==> src/rtl/serial_adder_seq.sv <==
// Bit-serial 8-bit adder: operands are captured on a valid/ready handshake and
// added LSB-first over eight cycles; the 9-bit result is held until consumed.
module serial_adder_seq (
    input  logic       clk,
    input  logic       rst,
    input  logic       in_valid,
    output logic       in_ready,
    input  logic [7:0] a,
    input  logic [7:0] b,
    input  logic       cin,
    output logic       out_valid,
    input  logic       out_ready,
    output logic [7:0] sum,
    output logic       cout,
    output logic       busy
);

    typedef enum logic [1:0] {
        S_IDLE = 2'd0,
        S_RUN  = 2'd1,
        S_DONE = 2'd2
    } state_t;

    state_t     state_q, state_d;
    logic [7:0] a_sr_q, a_sr_d;
    logic [7:0] b_sr_q, b_sr_d;
    logic [7:0] sum_sr_q, sum_sr_d;
    logic [7:0] sum_q, sum_d;
    logic [2:0] cnt_q, cnt_d;
    logic       carry_q, carry_d;
    logic       cout_q, cout_d;
    logic       in_ready_q, in_ready_d;
    logic       out_valid_q, out_valid_d;
    logic       busy_q, busy_d;
    logic       bit_s;

    function automatic logic majority(input logic x, input logic y, input logic z);
        return (x & y) | (x & z) | (y & z);
    endfunction

    always_comb begin
        state_d  = state_q;
        a_sr_d   = a_sr_q;
        b_sr_d   = b_sr_q;
        sum_sr_d = sum_sr_q;
        sum_d    = sum_q;
        cnt_d    = cnt_q;
        carry_d  = carry_q;
        cout_d   = cout_q;
        bit_s    = 1'b0;

        case (state_q)
            S_IDLE: begin
                if (in_valid) begin
                    a_sr_d  = a;
                    b_sr_d  = b;
                    carry_d = cin;
                    cnt_d   = 3'd0;
                    state_d = S_RUN;
                end
            end
            S_RUN: begin
                bit_s    = a_sr_q[0] ^ b_sr_q[0] ^ carry_q;
                carry_d  = majority(a_sr_q[0], b_sr_q[0], carry_q);
                a_sr_d   = {1'b0, a_sr_q[7:1]};
                b_sr_d   = {1'b0, b_sr_q[7:1]};
                sum_sr_d = {bit_s, sum_sr_q[7:1]};
                cnt_d    = cnt_q + 3'd1;
                // Last bit: publish the completed shift register and final carry together.
                if (cnt_q == 3'd7) begin
                    sum_d   = sum_sr_d;
                    cout_d  = carry_d;
                    state_d = S_DONE;
                end
            end
            S_DONE: begin
                if (out_ready) begin
                    state_d = S_IDLE;
                end
            end
            default: state_d = S_IDLE;
        endcase

        // Handshake flags are registered copies of the next-state decode.
        in_ready_d  = (state_d == S_IDLE);
        out_valid_d = (state_d == S_DONE);
        busy_d      = (state_d != S_IDLE);
    end

    always_ff @(posedge clk) begin
        if (rst) begin
            state_q     <= S_IDLE;
            a_sr_q      <= 8'h00;
            b_sr_q      <= 8'h00;
            sum_sr_q    <= 8'h00;
            sum_q       <= 8'h00;
            cnt_q       <= 3'd0;
            carry_q     <= 1'b0;
            cout_q      <= 1'b0;
            in_ready_q  <= 1'b1;
            out_valid_q <= 1'b0;
            busy_q      <= 1'b0;
        end else begin
            state_q     <= state_d;
            a_sr_q      <= a_sr_d;
            b_sr_q      <= b_sr_d;
            sum_sr_q    <= sum_sr_d;
            sum_q       <= sum_d;
            cnt_q       <= cnt_d;
            carry_q     <= carry_d;
            cout_q      <= cout_d;
            in_ready_q  <= in_ready_d;
            out_valid_q <= out_valid_d;
            busy_q      <= busy_d;
        end
    end

    assign in_ready  = in_ready_q;
    assign out_valid = out_valid_q;
    assign busy      = busy_q;
    assign sum       = sum_q;
    assign cout      = cout_q;

endmodule
==> config.mk <==
export PLATFORM = ihp-sg13g2
export DESIGN_NAME = serial_adder_seq
export DESIGN_NICKNAME = d
export VERILOG_FILES = /design/src/rtl/serial_adder_seq.sv
export SDC_FILE = /design/constraint.sdc
export NUM_CORES = 1
export LEC_CHECK = 0
export BUFFER_PORTS_ARGS = -buffer_cell sg13g2_buf_1
export CELL_PAD_IN_SITES_DETAIL_PLACEMENT = 1
export CELL_PAD_IN_SITES_GLOBAL_PLACEMENT = 2
export CORE_ASPECT_RATIO = 0.7
export CORE_MARGIN = 24
export CORE_UTILIZATION = 34
export CTS_BUF_LIST = sg13g2_buf_2 sg13g2_buf_4 sg13g2_buf_8
export DETAILED_ROUTE_END_ITERATION = 8
export GPL_TIMING_DRIVEN = 1
export PLACE_DENSITY = 0.88
export SLEW_MARGIN = 20
export SYNTH_ARGS = -nofsm -noshare
export SYNTH_HDL_FRONTEND = slang
export SYNTH_SLANG_ARGS = --single-unit
==> constraint.sdc <==
create_clock -name clk -period 0.9 [get_ports clk]
set_input_delay 0.27 -clock clk [delete_from_list [all_inputs] [get_ports clk]]
set_output_delay 0.27 -clock clk [all_outputs]
set_load 0.03 [all_outputs]
==> results of run 1 <==
[placed cells by master (no fill, tap or decap), drive strengths merged]
master   n
tiehi   40
nand2   44
inv     18
nand4    1
dfrbpq  40
a22oi    5
nor2b    1
a21oi   19
nor3     4
or3      1
nor2    11
buf     83
mux2     2
o21ai   17
nand2b   4
xnor2    2
a221oi  14
[cell families (layout without fill, tap and decap cells)]
| family | after synthesis | count (layout) | share of synthesized area (%) |
|---|---|---|---|
| compound gates | 55 | 55 | 17.3 |
| xor+xnor | 2 | 2 | 0.861 |
| buf+inv | 30 | 101 | 6.73 |
| flops | 40 | 40 | 58.1 |
| mux | 2 | 2 | 1.08 |
| other cells | 1 | 40 | 0.215 |
| simple gates | 66 | 66 | 15.7 |
[sequential cells by signal, summed over array words and instances, names as in the netlist]
register	flops
a_sr_q	8
b_sr_q	8
sum	8
sum_sr_q	7
cnt_q	3
state_q	2
busy	1
carry_q	1
cout	1
in_ready	1
[worst max-delay path, cell delays in order (launching register included)]
cell and delay, ns:
dfrbpq_2 0.21, buf_2 0.08, nand2b_2 0.15, buf_2 0.11
nor2_2 0.09, a22oi_1 0.08, a21oi_1 0.07
[through the flow]
| stage | setup slack (ns) | instance area (sq um) | std cells |
|---|---|---|---|
| after floorplan | -0.00152 | 3660 | 235 |
| final | -0.00409 | 4440 | 306 |
| after CTS | -0.00294 | 4330 | 302 |
| after detailed placement | -0.0706 | 4110 | 284 |
| after global placement | -0.0442 | 4110 | 284 |
| after global routing | -0.0686 | 4440 | 306 |
[cell usage after synthesis (all sizes together)]
cell type,instances,share of area [%]
a21oi,19,5.1
or3,1,0.38
nand2,44,9.5
nor2b,1,0.38
o21ai,17,4.6
a221oi,14,6.0
inv,18,3.0
nand2b,4,1.2
buf,12,3.8
nor2,11,2.4
a22oi,5,1.6
xnor2,2,0.86
tiehi,1,0.22
mux2,2,1.1
nor3,4,1.5
nand4,1,0.32
dfrbpq,40,58
[power breakdown]
part           total [mW]  internal, mW  switching, mW
combinational       0.306         0.134          0.172
clock               0.946         0.515          0.431
sequential           2.52          2.49         0.0240
total                3.77          3.14          0.628
[final timing paths]
path,startpoint,to,slack [ns]
worst min-delay path,a[7],a_sr_q[7],0.23
worst max-delay path,state_q[0],carry_q,-0.004
worst max register to register,state_q[0],carry_q,-0.004
worst min register to register,sum[3],sum[3],0.29
[per-layer routing]
metal,vias up,share of wire (%),GRT usage [%]
Metal2,730,53,11.2
Metal3,23,45,7.35
Metal5,-,0,0
Metal1,872,-,-
Metal4,0,1.7,0
[area by class of cell]
cell class              instances  area [sq um]  area share, %
flip-flops and latches         40          1970           44.3
multi-input cells             125          1200           26.9
repair buffers                 67           697           15.7
tie cells                      40           290           6.53
clock buffers                  16           194           4.37
inverters                      18          99.8           2.25
[repair_timing]
item | CTS | global route
pin swaps | 1 | 11
setup buffers | 2 | 4
gates resized for setup | 4 | 17
endpoints found under the setup margin | 15 | 29
endpoints found under the hold margin | 0 | 0
==> results.json, run 1 <==
{
  "remaining_drc_errors": 0,
  "min_period_ns": 0.904,
  "rows": 21,
  "ys_seq_area_share_pct": 58.1,
  "ys_types": 23,
  "final.setup.tns_ns": -0.00409,
  "final_util_pct": 47.2,
  "fp.coreArea_sq_mm": 0.00941,
  "skew_ns": 0.00683,
  "violations": "negative setup slack",
  "total_power_mw": 3.77,
  "htreeDepth": 3,
  "cts_inserted_buffers": 9,
  "viasPerCell": 5.31,
  "final_nets": 322,
  "yosysWarnings": 1,
  "tightest_slew_ns": 0.179,
  "setup_viol_count_final": 1,
  "clk-insertion-delay-late_ns": 0.23,
  "root_buffer": "buf_4",
  "grt_max_degree": 9,
  "synth-seq-cells": 40,
  "numPortBuffers": 32,
  "first_global_vias": 1771,
  "dieWidth_um": 167,
  "vdd.ir_drop.worst_mv": 12.0,
  "run_status": "finished with violations",
  "syn2layout_area_growth_pct": 31.8,
  "antenna_found_initial": 0,
  "min_path_cells": 3,
  "ant_nets": 0,
  "taps": 0,
  "max_freq_mhz": 1110,
  "gp_congestion": 0.497,
  "fillers": 677,
  "clock_sinks": 40,
  "crit_type": "register to register",
  "path_max_fanout": 6,
  "ctsHoldBuffers": 0,
  "syn_area_per_cell_sq_um": 17.2,
  "dr.pass1.iters": 4,
  "required_ns": 1.01,
  "layout-drive-gt1-share_pct": 17.0,
  "drv_fanout": 0,
  "wl_metal3_um": 3240,
  "cts.clk_slew.worst_paths_ns": 0.05,
  "reg2reg_depth": 6,
  "grt_overflow_total": 0,
  "synth_area_sq_mm": 0.00337,
  "clockBufferDepth": 2,
  "grt_use_total_pct": 4.53,
  "p_leak_nw": 301,
  "start_util_pct": 35.8,
  "ios": 33,
  "drtIter0Drc": 76,
  "drv_slew": 0,
  "cp-start-kind": "register",
  "timing.slew.headroom_pct": 92.9,
  "synthCells": 196,
  "dr_total_vias": 1625,
  "wl_per_cell_um": 23.6,
  "worstHoldPathType": "primary input to register",
  "hold_viol": 0,
  "wl_metal4_um": 126,
  "holdWs_ns": 0.231,
  "dieArea_sq_mm": 0.0219,
  "powerDensity_mw_per_mm2": 848,
  "maxCapViolations": 0,
  "die-height_um": 131,
  "metal2Wirelength_um": 3850,
  "place_hpwl_um": 5410,
  "rsz0062_at_grt": "yes",
  "critPathArrivalTime_ns": 1.01,
  "grt_pass1_wl_um": 11100,
  "fin_crit_sh_pct": 100,
  "end_kind": "register",
  "cts_tree": "built",
  "antenna_cells": 0,
  "totalWireLength_um": 7210,
  "finalWorstSetupSlack_ns": -0.00409
}
(Power assumes the default switching activity.)
==> inputs of run 2 (changes only) <==
- CORE_UTILIZATION: 34 -> 35
- PLACE_DENSITY: 0.88 -> 0.87
- clock period: 0.9 -> 1.1 ns (I/O delays scaled with it)
==> run 2 against run 1 <==
Compared with the run above:
- worst setup slack gained 0.10 ns
- the run now ends clean
- critical path type is now register to output port
- global-route usage shrank 0.20 points
- clock skew is 0.0025 ns lower
- die area fell by 1.9%
- critical path depth decreased by 5
- sequential power decreased by 18%
- first-iteration DRC count shrank 30%
==> results.json, run 2 (synthesis results as in run 1) <==
{
  "grt_overflow_total": 0,
  "antenna_cells": 0,
  "dieArea_sq_mm": 0.0215,
  "grt_max_degree": 9,
  "dieWidth_um": 165,
  "tightest_slew_ns": 0.243,
  "cts_inserted_buffers": 9,
  "sequentialPowerShare_pct": 71.7,
  "cts_tree": "built",
  "grt_pass1_wl_um": 10400,
  "worstPathCellList": "buf_2",
  "switchingPower_uw": 460,
  "internal_power_mw": 2.41,
  "drv_slew": 0,
  "min_period_ns": 1.00,
  "ios": 33,
  "rsz0062_at_grt": "no",
  "final_common_cell": "buf_1",
  "critPathArrivalTime_ns": 0.67,
  "cts.clk_slew.worst_paths_ns": 0.04,
  "path_buf_inv": 1,
  "final_nets": 313,
  "startpoint": "state_q[1]",
  "die-height_um": 130,
  "drv_fanout": 0,
  "clk-insertion-delay-late_ns": 0.22,
  "layout-drive-gt1-share_pct": 6.55,
  "dr.pass1.iters": 4,
  "instances_no_fill": 290,
  "dr_total_vias": 1522,
  "wl_metal3_um": 3050,
  "vdd.ir_drop.worst_mv": 7.68,
  "grtUsagemetal2_pct": 10.0,
  "p_comb_share_pct": 7.1,
  "final_util_pct": 44.1,
  "p_leak_nw": 310,
  "skew_ns": 0.00432,
  "path_delay_family": "flip-flops",
  "grt.busiest_layer": "Metal2",
  "clock_sinks": 40,
  "clockBufferDepth": 2,
  "clkPwrFrac_pct": 21.2,
  "taps": 0,
  "remaining_drc_errors": 0,
  "holdWs_ns": 0.298,
  "ant_nets": 0,
  "hold_viol": 0,
  "rows": 21,
  "totalWireLength_um": 6720,
  "slowest_stage": "dfrbpq_1",
  "fp.coreArea_sq_mm": 0.00930,
  "root_buffer": "buf_4",
  "place_hpwl_um": 5450,
  "gp_congestion": 0.472,
  "rrSetupSlack_ns": 0.12,
  "use_metal3_pct": 7.49,
  "switching_share_pct": 16.0,
  "htreeDepth": 3,
  "start_util_pct": 36.3,
  "worstReg2RegEnd": "sum[2]",
  "powerDensity_mw_per_mm2": 701,
  "cp-start-kind": "register",
  "seq_area_sq_mm": 0.00196,
  "most-common-layout-cells": "buf_1 (53), nand2_1 (44), dfrbpq_1 (40), tiehi (40), a21oi_1 (19)",
  "syn2layout_area_growth_pct": 21.7,
  "postCtsSetupBuffers": 0,
  "maxCapViolations": 0,
  "timing.slew.headroom_pct": 90.3,
  "ctsHoldBuffers": 0,
  "critPathCapture": "out_valid",
  "end_kind": "output port",
  "fin_crit_sh_pct": 91.1,
  "multiInputGateArea_sq_mm": 0.00118,
  "numPortBuffers": 32,
  "viasPerCell": 5.25,
  "wl_per_cell_um": 23.2,
  "worstHoldPathType": "primary input to register",
  "metal2Wirelength_um": 3630,
  "dp_slack_ns": 0.000660,
  "drtIter0Drc": 53,
  "reg2reg_depth": 5,
  "required_ns": 0.77,
  "gr-usage-metal4_pct": 0,
  "run_status": "finished, final reports clean",
  "finalWorstSetupSlack_ns": 0.0977,
  "cts_resized": 0,
  "path_max_fanout": 7,
  "first_global_vias": 1703,
  "antenna_found_initial": 0,
  "final.setup.tns_ns": 0,
  "max_stage_delay_ns": 0.28,
  "rr_startpoint": "state_q[0]",
  "fillers": 666,
  "wl_metal4_um": 38,
  "dp.cells": 281,
  "grt_use_total_pct": 4.33,
  "setup_viol_count_final": 0,
  "cp.depth": 1,
  "crit_type": "register to output port",
  "max_freq_mhz": 998
}
run 2: changes by cell type in the layout (fill, tap and decap cells not counted):
| cell | delta |
|---|---|
| a21oi_1 | +1 |
| a21oi_2 | -1 |
| buf_1 | +9 |
| buf_16 | -1 |
| buf_2 | -14 |
| buf_4 | -3 |
| buf_8 | -7 |
| dfrbpq_1 | +4 |
| dfrbpq_2 | -4 |
| nand2b_1 | +1 |
| nand2b_2 | -1 |
| nor2_1 | +2 |
| nor2_2 | -2 |
run 2: cell type report:
type	count	share of cell area (%)
clock buffer	9	3.18
inverter	18	2.43
multi-input combinational	125	28.7
sequential	40	47.8
tie	40	7.08
timing repair buffer	58	10.8
run 2: metal layers:
layer / vias to the layer above / share of wire [%]
Metal4: 0 / 0.57
Metal2: 669 / 54
Metal1: 845 / -
Metal5: - / 0
Metal3: 8 / 45
run 2: tightest hold or removal path, stage by stage:
cell and delay [ns]:
buf_1 0.06, a22oi_1 0.06, nor2_1 0.04
run 2: worst min path at each step:
stage / cells after the start / from / end
6_report: 3 / a[7] / a_sr_q[7]
5_1_grt: 3 / a[7] / a_sr_q[7]
4_1_cts: 3 / a[7] / a_sr_q[7]
3_5_place_dp: 2 / sum[7] / sum[7]
3_3_place_gp: 2 / sum[2] / sum[2]
2_1_floorplan: 2 / sum_sr_q[1] / sum[0]
run 2: stage by stage:
| step | cell area (sq um) | total power [mW] |
|---|---|---|
| 4_1_cts | 4100 | 2.89 |
| 6_report | 4100 | 2.87 |
| 3_5_place_dp | 3970 | 2.29 |
| 3_3_place_gp | 3970 | 2.28 |
| 5_1_grt | 4100 | 2.97 |
| 2_1_floorplan | 3650 | 2.22 |
run 2: power groups by stage:
| stage | registers [mW] | logic, mW | clock network, mW |
|---|---|---|---|
| after global placement | 2.08 | 0.199 | 0 |
| after floorplan | 2.08 | 0.136 | 0 |
| final | 2.06 | 0.203 | 0.610 |
| after global routing | 2.06 | 0.232 | 0.675 |
| after CTS | 2.06 | 0.205 | 0.626 |
| after detailed placement | 2.08 | 0.204 | 0 |
